File: config.mk
export PLATFORM = asap7
export DESIGN_NAME = inv_square_scaler_pipe
export DESIGN_NICKNAME = d
export VERILOG_FILES = /design/src/rtl/inv_square_scaler_pipe_pkg.sv /design/src/rtl/inv_square_scaler_nib.sv /design/src/rtl/inv_square_scaler_pipe.sv
export SDC_FILE = /design/constraint.sdc
export NUM_CORES = 1
export LEC_CHECK = 0
export ABC_AREA = 1
export ABC_CLOCK_PERIOD_IN_PS = 333
export BUFFER_PORTS_ARGS = -buffer_cell BUFx2_ASAP7_75t_R
export CORE_ASPECT_RATIO = 1.2
export CORE_MARGIN = 1
export CORE_UTILIZATION = 55
export CORNER = BC
export DETAILED_ROUTE_END_ITERATION = 16
export PLACE_DENSITY_LB_ADDON = 0.2
export SYNTH_ARGS = -nofsm -noshare
export SYNTH_HDL_FRONTEND = slang
export SYNTH_HIERARCHICAL = 1
export SYNTH_MINIMUM_KEEP_SIZE = 0
export SYNTH_SLANG_ARGS = --single-unit
File: constraint.sdc
# times in ps, capacitances in fF
create_clock -name ClkxCI -period 333 [get_ports ClkxCI]
set_clock_uncertainty 20 [all_clocks]
set_input_delay 66.6 -clock ClkxCI [delete_from_list [all_inputs] [get_ports ClkxCI]]
set_output_delay 66.6 -clock ClkxCI [all_outputs]
set_load 0.5 [all_outputs]
File: src/rtl/inv_square_scaler_pipe_pkg.sv
// inv_square_scaler_pipe_pkg: nibble width and the GF(2^4) square-scale map with its inverse.
package inv_square_scaler_pipe_pkg;

   localparam int NIBBLE_W = 4;

   function automatic logic [NIBBLE_W-1:0] inv_sq_scale_nib(input logic [NIBBLE_W-1:0] x);
      return {x[2] ^ x[1] ^ x[0], x[3] ^ x[0], x[1] ^ x[0], x[0]};
   endfunction

   // Forward map; the pipe never uses it, it exists for reference models.
   function automatic logic [NIBBLE_W-1:0] sq_scale_nib(input logic [NIBBLE_W-1:0] y);
      return {y[2] ^ y[0], y[3] ^ y[1], y[1] ^ y[0], y[0]};
   endfunction

endpackage

File: src/rtl/inv_square_scaler_nib.sv
// inv_square_scaler_nib: combinational inverse square-scale map of one nibble.
module inv_square_scaler_nib
   import inv_square_scaler_pipe_pkg::*;
(
   input  logic [NIBBLE_W-1:0] x_i,
   output logic [NIBBLE_W-1:0] y_o
);

   assign y_o = inv_sq_scale_nib(x_i);

endmodule

File: src/rtl/inv_square_scaler_pipe.sv
// inv_square_scaler_pipe: two-share inverse square-scaler, two valid/ready stages
// with a mask refresh on the stage-1 to stage-2 transfer.
module inv_square_scaler_pipe
   import inv_square_scaler_pipe_pkg::*;
#(
   parameter int NIBBLES = 8
) (
   input  logic                        ClkxCI,
   input  logic                        RstxRBI,
   input  logic                        InValidxSI,
   output logic                        InReadyxSO,
   input  logic [NIBBLE_W*NIBBLES-1:0] Share0xDI,
   input  logic [NIBBLE_W*NIBBLES-1:0] Share1xDI,
   input  logic [NIBBLE_W*NIBBLES-1:0] RandxDI,
   output logic                        OutValidxSO,
   input  logic                        OutReadyxSI,
   output logic [NIBBLE_W*NIBBLES-1:0] Share0xDO,
   output logic [NIBBLE_W*NIBBLES-1:0] Share1xDO,
   output logic                        BusyxSO
);

   localparam int W = NIBBLE_W * NIBBLES;

   logic         v1_q, v1_d, v2_q, v2_d;
   logic [W-1:0] s1_0_q, s1_0_d, s1_1_q, s1_1_d;
   logic [W-1:0] s2_0_q, s2_0_d, s2_1_q, s2_1_d;
   logic [W-1:0] map0, map1;
   logic         adv2, ld1, ld2;

   // Each share is mapped on its own; the shares are never combined.
   for (genvar i = 0; i < NIBBLES; i++) begin : g_nib
      inv_square_scaler_nib u_nib0 (
         .x_i(Share0xDI[NIBBLE_W*i +: NIBBLE_W]),
         .y_o(map0[NIBBLE_W*i +: NIBBLE_W])
      );
      inv_square_scaler_nib u_nib1 (
         .x_i(Share1xDI[NIBBLE_W*i +: NIBBLE_W]),
         .y_o(map1[NIBBLE_W*i +: NIBBLE_W])
      );
   end

   assign adv2       = ~v2_q | OutReadyxSI;
   assign ld2        = v1_q & adv2;
   assign InReadyxSO = ~v1_q | adv2;
   assign ld1        = InValidxSI & InReadyxSO;

   always_comb begin
      v1_d   = ld1 ? 1'b1 : (ld2 ? 1'b0 : v1_q);
      v2_d   = ld2 ? 1'b1 : (OutReadyxSI ? 1'b0 : v2_q);
      s1_0_d = ld1 ? map0 : s1_0_q;
      s1_1_d = ld1 ? map1 : s1_1_q;
      // Same mask on both shares keeps their XOR intact.
      s2_0_d = ld2 ? s1_0_q ^ RandxDI : s2_0_q;
      s2_1_d = ld2 ? s1_1_q ^ RandxDI : s2_1_q;
   end

   always_ff @(posedge ClkxCI) begin
      if (!RstxRBI) begin
         v1_q   <= 1'b0;
         v2_q   <= 1'b0;
         s1_0_q <= '0;
         s1_1_q <= '0;
         s2_0_q <= '0;
         s2_1_q <= '0;
      end else begin
         v1_q   <= v1_d;
         v2_q   <= v2_d;
         s1_0_q <= s1_0_d;
         s1_1_q <= s1_1_d;
         s2_0_q <= s2_0_d;
         s2_1_q <= s2_1_d;
      end
   end

   assign OutValidxSO = v2_q;
   assign Share0xDO   = s2_0_q;
   assign Share1xDO   = s2_1_q;
   assign BusyxSO     = v1_q | v2_q;

endmodule
==> results of run 1 <==
area by class of cell:
type                            count  area, µm²
Fill cell                        1020       68.1
Tap cell                          112       3.27
Inverter                          196       8.59
Multi-Input combinational cell    439       56.2
Clock buffer                       24       5.10
Sequential cell                   130       37.9
Clock inverter                      8      0.700
Timing Repair Buffer              181       13.7
report_power, final:
part | internal [mW] | leakage (nW) | switching (mW)
registers | 0.649 | 20.9 | 0.0355
clock network | 0.443 | 5.40 | 0.260
logic | 0.207 | 50.8 | 0.188
metal layers:
metal	GRT usage	wire length, µm
M2	0.173	626
M3	0.152	719
M4	0.0328	114
M5	0.0372	104
M6	0	0
M7	0	0
layout by cell type, fill, tap and decap left out, types with 2 or more instances in the layout:
cell	count
AND2x4	6
OA21x2	2
INVx5	4
XOR2x1	16
NOR2x1	8
NOR2x2	57
AND2x2	59
OAI21x1	129
INVx3	4
INVx1	195
BUFx2	167
BUFx6f	5
BUFx3	9
BUFx10	16
BUFx4	2
DFFHQNx1	130
BUFx24	3
AOI21x1	65
XOR2x2	32
XNOR2x2	64
BUFx4f	3
stage by stage:
step / utilization / instance area [µm²] / hold WS (ps) / worst slack [ps] / cells
after floorplan: - / 109 / 15.1 / 148 / 824
final: 0.648 / 125 / 11.0 / 78.6 / 1090
after CTS: 0.648 / 125 / 9.06 / 76.3 / 1090
after detailed placement: 0.618 / 120 / 16.2 / 99.3 / 1057
after global routing: 0.648 / 125 / 8.23 / 71.1 / 1090
after global placement: 0.618 / 120 / 15.9 / 100 / 1057
sequential cells by signal (all words and copies together), names as in the netlist:
register     flops
Share0xDO       32
Share1xDO       32
s1_0_q          32
s1_1_q          32
OutValidxSO      1
v1_q             1
cells by family after synthesis:
logic type,share of synthesized area
buffers and inverters,0.137
AO/OA/AOI/OAI,0.209
AND/OR/NAND/NOR,0.139
flip-flops,0.348
XOR/XNOR,0.167
worst min-delay path by stage:
stage | from | to | slack (ps) | cells past startpoint
after detailed placement | Share0xDO[23] | Share0xDO[23] | 16 | 1
after floorplan | Share0xDO[0] | Share0xDO[0] | 15 | 1
final | OutReadyxSI | OutValidxSO | 11 | 3
after global routing | OutReadyxSI | OutValidxSO | 8 | 3
after CTS | OutReadyxSI | OutValidxSO | 9 | 3
after global placement | Share0xDO[23] | Share0xDO[23] | 16 | 1
cell usage after synthesis:
cell type  number  area, µm²
AND2x2         59       5.16
AND2x4          6      0.875
AOI21x1        65       7.58
BUFx2          17       1.24
BUFx3          12       1.05
BUFx4f          4      0.467
BUFx5           5      0.583
BUFx6f         21       3.06
DFFHQNx1      130       37.9
INVx1         195       8.53
INVx2           1     0.0583
NAND2x1         1     0.0875
NOR2x1          8      0.700
NOR2x2         57       8.31
OA21x2          2      0.204
OAI21x1       129       15.0
XNOR2x2        64       10.3
XOR2x1         16       2.80
XOR2x2         32       5.13
worst max-delay path, delay by kind of cell, from the launching register on:
family	cells	cell delay, ps
AND/OR/NAND/NOR	2	35
flip-flops	1	53
buffers and inverters	2	18
what timing repair did:
item                                   in CTS  in global routing
endpoints found under the hold margin       1                  0
hold buffers                                1                  0
setup buffers                               0                  0
==> results.md, run 1 <==
* Post-cts resize count at 0
* Initial Util at 0.564
* Number of DRC violations after detailed-routing iteration 0 at between 100 and 150
* Arrival time worst endpoint at between 150 and 200 ps
* Count of standard-cell rows at 56
* Inserted Diodes at 0
* Slew at the pin with the worst max-slew slack at 131 ps
* Timing endpoint of the critical path: InReadyxSO
* CP endpoint kind: primary output
* Final Net Count at 1,065
* IO Pins at 167
* Slowest stage cell, crit path: DFFHQNx1
* CP max FO at 4
* Overall die area at between 200 and 300 µm²
* F_max at roughly 4 GHz
* Half-perimeter wire length after detailed placement at between 1000 and 1500 µm
* CTS Root Cell: BUFx4
* Worst min path class: in2reg
* Clk buf depth at 2
* Netlist cell types at 19
* Number of buffers added by the clock tree synthesis step at 17
* Share of post-route cells with drive strength above 1 at 0.444
* First-pass GRT wire length at approximately 2700 µm
* Via count of the first global-routing pass at 6,097
* Min cycle time layout at 254 ps
* Die extent in y at ~17 µm
* Unrepaired setup endpoints after global routing: false
* Critical Path Source: OutValidxSO
* Die width at about 15 µm
* Required time of the critical path at 246 ps
* Cell Chain, Critical Path: NOR2x2 > AND2x2 > INVx1 > BUFx2
* Final period utilization at 0.764
* # clock sinks at 130
* Total global routing overflow at 0
* Max Cap Viol at 0
* Final slew viol count at 0
* Number of endpoints failing setup at the final stage at 0
* Max H-tree Level at 4
* Number of instances in the synthesized netlist at 824
* Overall power consumption at between 1.5 and 2 mW
* Routed via count at a little over 6,000
* GR Util All Layers at 0.0800
* LEAKAGE at a little under 80 nW
* Nets in the synthesized netlist at ~920
* Final routed DRC violation total at 0
* Post-synthesis cell area at 109 µm²
* Highest ir drop seen on vdd at approximately 5000 µV
* Count of buffers from port buffering at around 170
* Status: finished, final reports clean
* Worst-path clk slew at 12 ps
* Core footprint at roughly 190 µm²
* Aggregate negative setup slack at 0 ps
* Crit Reg-Reg Startpoint: OutValidxSO
* First-pass iteration count of the detailed router at 4
* Count of warnings emitted by yosys at 48
* Remaining max-slew budget at the tightest pin at 0.592
* Register-to-Register Setup Slack at 121 ps
* CP startpoint kind: flop
* Antenna-violating nets left at 0
* Clock tree from TritonCTS: built
* R2r endpoint: s1_1_q[11]
* Highest cell delay on the worst timing path at 53 ps
* Insertion delay to the later sink of the worst-skew pair at ~61 ps
* Final weighted congestion in routability-driven placement at 0.538
* Total Wirelength at 1570 µm
* Number of synthesized register bits at 130
* CP Class: reg2out
* Power per Cell Area at roughly 14,000 nW/µm²
* Layout overhead on the synthesized area at 15.0%
* Final hold vios at 0
* Maximum number of pins on one net before global-route repair at 69
* Routed via count divided by cell count at about 5.6
* Post-Synthesis Mean Instance Area at roughly 0.13 µm²
* Fraction of the yosys area taken by sequential cells at 0.348
* Worst reg-to-reg path cell count at 5
* WL per Instance at 1.44 µm
(Power assumes the default switching activity.)
==> inputs of run 2 (changes only) <==
Settings changed: ABC_CLOCK_PERIOD_IN_PS 333 to 265.
Clock period 333 ps to 265 ps, I/O delays scaled along.
==> run 2 against run 1 <==
Combinational power is 27% higher; largest cell class unchanged; critical endpoint unchanged; power increased by 30%; setup slack worse by 54 ps; highest routed layer unchanged.
==> results.md, run 2 (synthesis results as in run 1) <==
* Cell Chain, Critical Path: NOR2x2 > AND2x2 > INVx1 > BUFx2
* Detail Route M4 WL at ~130 µm
* Arrival time worst endpoint at 168 ps
* Clk buf depth at 2
* Die extent in y at between 15 and 20 µm
* GR M4 Demand/Resource at 0.0359
* Max H-tree Level at 4
* Top library cells by usage in the layout, fill and taps aside: INVx1, BUFx2, DFFHQNx1
* Count of standard-cell rows at 56
* Number of DRC violations after detailed-routing iteration 0 at between 100 and 150
* CP Class: reg2out
* WL per Instance at roughly 1.4 µm
* Via count of the first global-routing pass at 6,350
* Maximum number of pins on one net before global-route repair at 61
* Highest-utilization routing layer at the global route stage: M2
* Power per Cell Area at 18,200 nW/µm²
* Initial Util at 0.564
* LEAKAGE at approximately 79 nW
* Highest ir drop seen on vdd at 7320 µV
* Register cell area after layout at 37.9 µm²
* Slowest stage cell, crit path: DFFHQNx1
* Overall die area at ~260 µm²
* Footprint of the multi-input gates at 56.2 µm²
* CTS Root Cell: BUFx4
* Final hold vios at 0
* Insertion delay to the later sink of the worst-skew pair at ~60 ps
* F_max at around 4.2 GHz
* M2 routed wirelength after detailed routing at 618 µm
* Routed via count at approximately 6,200
* Worst-path clk slew at between 10 and 15 ps
* CP max FO at 4
* Total Wirelength at between 1500 and 2000 µm
* Wire length on M3 at 729 µm
* M3 track demand over resource at 0.153
* Total global routing overflow at 0
* Antenna-violating nets left at 0
* Final period utilization at 0.908
* CP startpoint kind: flop
* Number of standard cells in the layout, taps in and fillers out at 1,103
* Final routed DRC violation total at 0
* Status: finished, final reports clean
* Slew at the pin with the worst max-slew slack at 109 ps
* Min cycle time layout at 241 ps
* Count of buffers from port buffering at between 150 and 200
* # clock sinks at between 100 and 150
* Overall power consumption at ~2.3 mW
* Number of endpoints failing setup at the final stage at 0
* Die width at around 15 µm
* Core footprint at between 150 and 200 µm²
* Final Net Count at 1,078
* # fillers at 1,032
* Required time of the critical path at 192 ps
* Highest cell delay on the worst timing path at 52 ps
* Remaining max-slew budget at the tightest pin at 0.658
* CP Buf/Inv Count at 2
* Final weighted congestion in routability-driven placement at 0.531
* IO Pins at 167
* Most common cell after layout, fill and taps aside: INVx1
* CP endpoint kind: primary output
* Routed via count divided by cell count at roughly 5.7
* Share of post-route cells with drive strength above 1 at 0.451
* Layout overhead on the synthesized area at 16.8%
* Post-Route Hold Slack at between 1 and 1.5 ps
* Max Cap Viol at 0
* Global routing usage on M2 at 0.173
* Half-perimeter wire length after detailed placement at 1270 µm
* Inserted Diodes at 0
* Unrepaired setup endpoints after global routing: false
* Aggregate negative setup slack at 0 ps
* GR Util All Layers at 0.0810
* Number of buffers added by the clock tree synthesis step at 17
* Worst min path class: in2reg
* Kind of cell adding the most delay to the critical path: flip-flops
* First-pass GRT wire length at 2770 µm
* Clock tree from TritonCTS: built
* Placed cell count at between 1,000 and 1,500
* Final core utilization at 0.658
* Final slew viol count at 0
* First-pass iteration count of the detailed router at 2
## run 2: changes by cell type in the layout (fill, tap and decap cells not counted)
cell	delta
BUFx6f	+1
INVx3	-1
BUFx2	+10
BUFx12	+4
BUFx24	+1
INVx5	-4
BUFx3	+3
BUFx4f	-1
## run 2: final timing paths
kind | start | endpoint | slack [ps] | depth (start not counted)
worst max register to register | OutValidxSO | s1_1_q[15] | 48 | 5
worst max-delay path | OutValidxSO | InReadyxSO | 24 | 4
worst min-delay path | Share1xDI[20] | s1_1_q[20] | 1 | 4
worst min register to register | Share0xDO[16] | Share0xDO[16] | 16 | 1
## run 2: metal layers
| metal | up-vias | share of wire |
|---|---|---|
| M7 | - | 0 |
| M6 | 0 | 0 |
| M5 | 0 | 0.066 |
| M4 | 118 | 0.083 |
| M3 | 263 | 0.46 |
| M2 | 3150 | 0.39 |
| M1 | 2708 | - |
## run 2: timing repair
action,CTS,global route
endpoints found under the setup margin,0,0
gates resized for setup,0,0
setup buffers,0,0
hold buffers,6,3
endpoints found under the hold margin,5,3
## run 2: report_power, final
part	internal, mW	switching [mW]	total (mW)	leakage (nW)
combinational	0.265	0.238	0.503	52.1
clock	0.644	0.307	0.952	5.94
sequential	0.815	0.0447	0.860	20.9
total	1.72	0.590	2.31	79.0
## run 2: final cells by class
cell class | count | area share
clock inverters | 3 | 0.00172
multi-input cells | 439 | 0.441
inverters | 196 | 0.0674
well taps | 112 | 0.0256
flip-flops and latches | 130 | 0.298
repair buffers | 194 | 0.119
clock buffers | 29 | 0.0476
## run 2: per-stage QoR
| stage | cell area, µm² | worst slack (ps) |
|---|---|---|
| global placement | 120 | 55.2 |
| floorplan | 109 | 93.2 |
| finish | 127 | 24.4 |
| CTS | 127 | 23.0 |
| detailed placement | 120 | 55.0 |
| global route | 127 | 16.9 |
## run 2: worst min-delay path: cells and delay by family
| family | cells | cell delay (ps) |
|---|---|---|
| AND/OR/NAND/NOR | 2 | 22 |
| buffers and inverters | 2 | 19 |
==> inputs of run 3 (changes only) <==
Settings changed: SETUP_SLACK_MARGIN from default to 30.0.
==> run 3 against run 2 <==
Non-clock buffer count grew 2; routed wire length grew 0.57%; clock power is essentially flat; design area grew 0.15%; flip-flop and latch count is the same; worst hold slack lost 0.052 ps; first-iteration DRC count shrank 5.1%; register-to-register slack gained 4 ps; sequential share of layout area is essentially flat; cell count grew 0.18%.
==> results.md, run 3 (synthesis results as in run 1) <==
* Highest ir drop seen on vdd at approximately 7300 µV
* Remaining max-slew budget at the tightest pin at 0.653
* Cell depth of the worst hold path at 4
* Die width at 14.9 µm
* Worst-path clk slew at roughly 12 ps
* Required time of the critical path at roughly 190 ps
* # fillers at about 1,000
* Layout overhead on the synthesized area at 17.0%
* Critical Path Source: OutValidxSO
* R2r endpoint: s1_1_q[15]
* Footprint of the multi-input gates at about 56 µm²
* F_max at ~4.4 GHz
* Number of buffers added by the clock tree synthesis step at 17
* Worst reg-to-reg path cell count at 5
* Detail Route M4 WL at about 130 µm
* CP Class: reg2out
* Count of standard-cell rows at 56
* Final Net Count at about 1,100
* Routed via count divided by cell count at approximately 5.7
* Total Wirelength at roughly 1600 µm
* Min cycle time layout at 228 ps
* Half-perimeter wire length after detailed placement at 1270 µm
* Uppermost layer routed: M5
* Slew at the pin with the worst max-slew slack at 111 ps
* Unrepaired setup endpoints after global routing: false
* Kind of cell adding the most delay to the critical path: flip-flops
* Register cell area after layout at about 38 µm²
* Endpoint with the worst hold slack: s1_1_q[20]
* Most common cell after layout, fill and taps aside: INVx1
* Worst min path class: in2reg
* CP max FO at 3
* Total global routing overflow at 0
* Maximum number of pins on one net before global-route repair at roughly 60
* Number of endpoints failing setup at the final stage at 0
* First-pass iteration count of the detailed router at 2
* Final hold vios at 0
* CTS Root Cell: BUFx4
* Via count of the first global-routing pass at about 6,400
* HP Start: Share1xDI[20]
* M2 routed wirelength after detailed routing at 618 µm
* Number of DRC violations after detailed-routing iteration 0 at 130
* Highest cell delay on the worst timing path at between 40 and 50 ps
* WL per Instance at roughly 1.4 µm
* Die extent in y at roughly 17 µm
* Cell Chain, Critical Path: NOR2x2 > AND2x2 > INVx1 > BUFx2
* Final weighted congestion in routability-driven placement at ~0.53
* Aggregate negative setup slack at 0 ps
* Antenna-violating nets left at 0
* Max H-tree Level at 4
* First-pass GRT wire length at between 2000 and 3000 µm
* Register-to-Register Setup Slack at 52 ps
* Final core utilization at 0.659
* Top library cells by usage in the layout, fill and taps aside: INVx1, BUFx2, DFFHQNx1, OAI21x1, AOI21x1
* GR Util All Layers at 0.0811
* Max Cap Viol at 0
* Final routed DRC violation total at 0
* Clock tree from TritonCTS: built
* Wire length on M3 at 737 µm
* # clock sinks at between 100 and 150
* Power per Cell Area at between 15,000 and 20,000 nW/µm²
* CP endpoint kind: primary output
* Inserted Diodes at 0
* Routed via count at 6,260
* Number of standard cells in the layout, taps in and fillers out at 1,105
* Crit Reg-Reg Startpoint: OutValidxSO
* CP startpoint kind: flop
* CP Buf/Inv Count at 2
* Share of post-route cells with drive strength above 1 at 0.453
* Count of buffers from port buffering at 166
* Status: finished, final reports clean
* Clk buf depth at 2
* Insertion delay to the later sink of the worst-skew pair at 61 ps
* Slowest stage cell, crit path: DFFHQNx2
* IO Pins at about 170
* Core footprint at 194 µm²
* Arrival time worst endpoint at ~160 ps
* Final period utilization at 0.861
* Overall die area at around 260 µm²
* Placed cell count at around 1,100
* Initial Util at 0.564
* Final slew viol count at 0
* LEAKAGE at 79.2 nW
## run 3: area by class of cell
type / count / share of cell area
Timing Repair Buffer: 196 / 0.120
Multi-Input combinational cell: 439 / 0.440
Sequential cell: 130 / 0.297
Tap cell: 112 / 0.0256
Clock buffer: 29 / 0.0476
Inverter: 196 / 0.0673
Clock inverter: 3 / 0.00171
## run 3: stage by stage
step | setup WS (ps) | power [mW] | hold WS, ps | area (µm²)
global route | 30.5 | 2.38 | 0.186 | 128
detailed placement | 55.0 | 1.38 | 16.2 | 120
global placement | 55.2 | 1.38 | 16.0 | 120
finish | 36.8 | 2.32 | 1.16 | 128
floorplan | 93.2 | 1.30 | 15.1 | 109
CTS | 35.5 | 2.33 | 0.0208 | 127
## run 3: timing repair
item                                   CTS  global route
setup buffers                            1             1
endpoints found under the hold margin    5             3
setup endpoints to repair                1             1
pin swaps                                0             1
resized for setup                        1             0
hold buffers                             6             3
## run 3: tightest hold or removal path: cells and delay by family
kind                   cells  cell delay [ps]
buffers and inverters      2               19
and+or+nand+nor            2               22
## run 3: routing by layer
layer | vias up | global-route usage
M1 | 2712 | -
M2 | 3167 | 0.173
M3 | 263 | 0.154
M4 | 118 | 0.0359
M5 | 0 | 0.0373
M6 | 0 | 0
M7 | - | 0
## run 3: power breakdown
group,internal [mW],switching (mW),total [mW]
logic,0.266,0.239,0.504
clock network,0.644,0.308,0.952
registers,0.815,0.0444,0.860
## run 3: worst max-delay path by stage
stage / endpoint / cells after the start
after floorplan: s1_0_q[16] / 5
after global placement: s1_1_q[13] / 6
after detailed placement: s1_1_q[8] / 6
after CTS: InReadyxSO / 4
after global routing: InReadyxSO / 4
final: InReadyxSO / 4
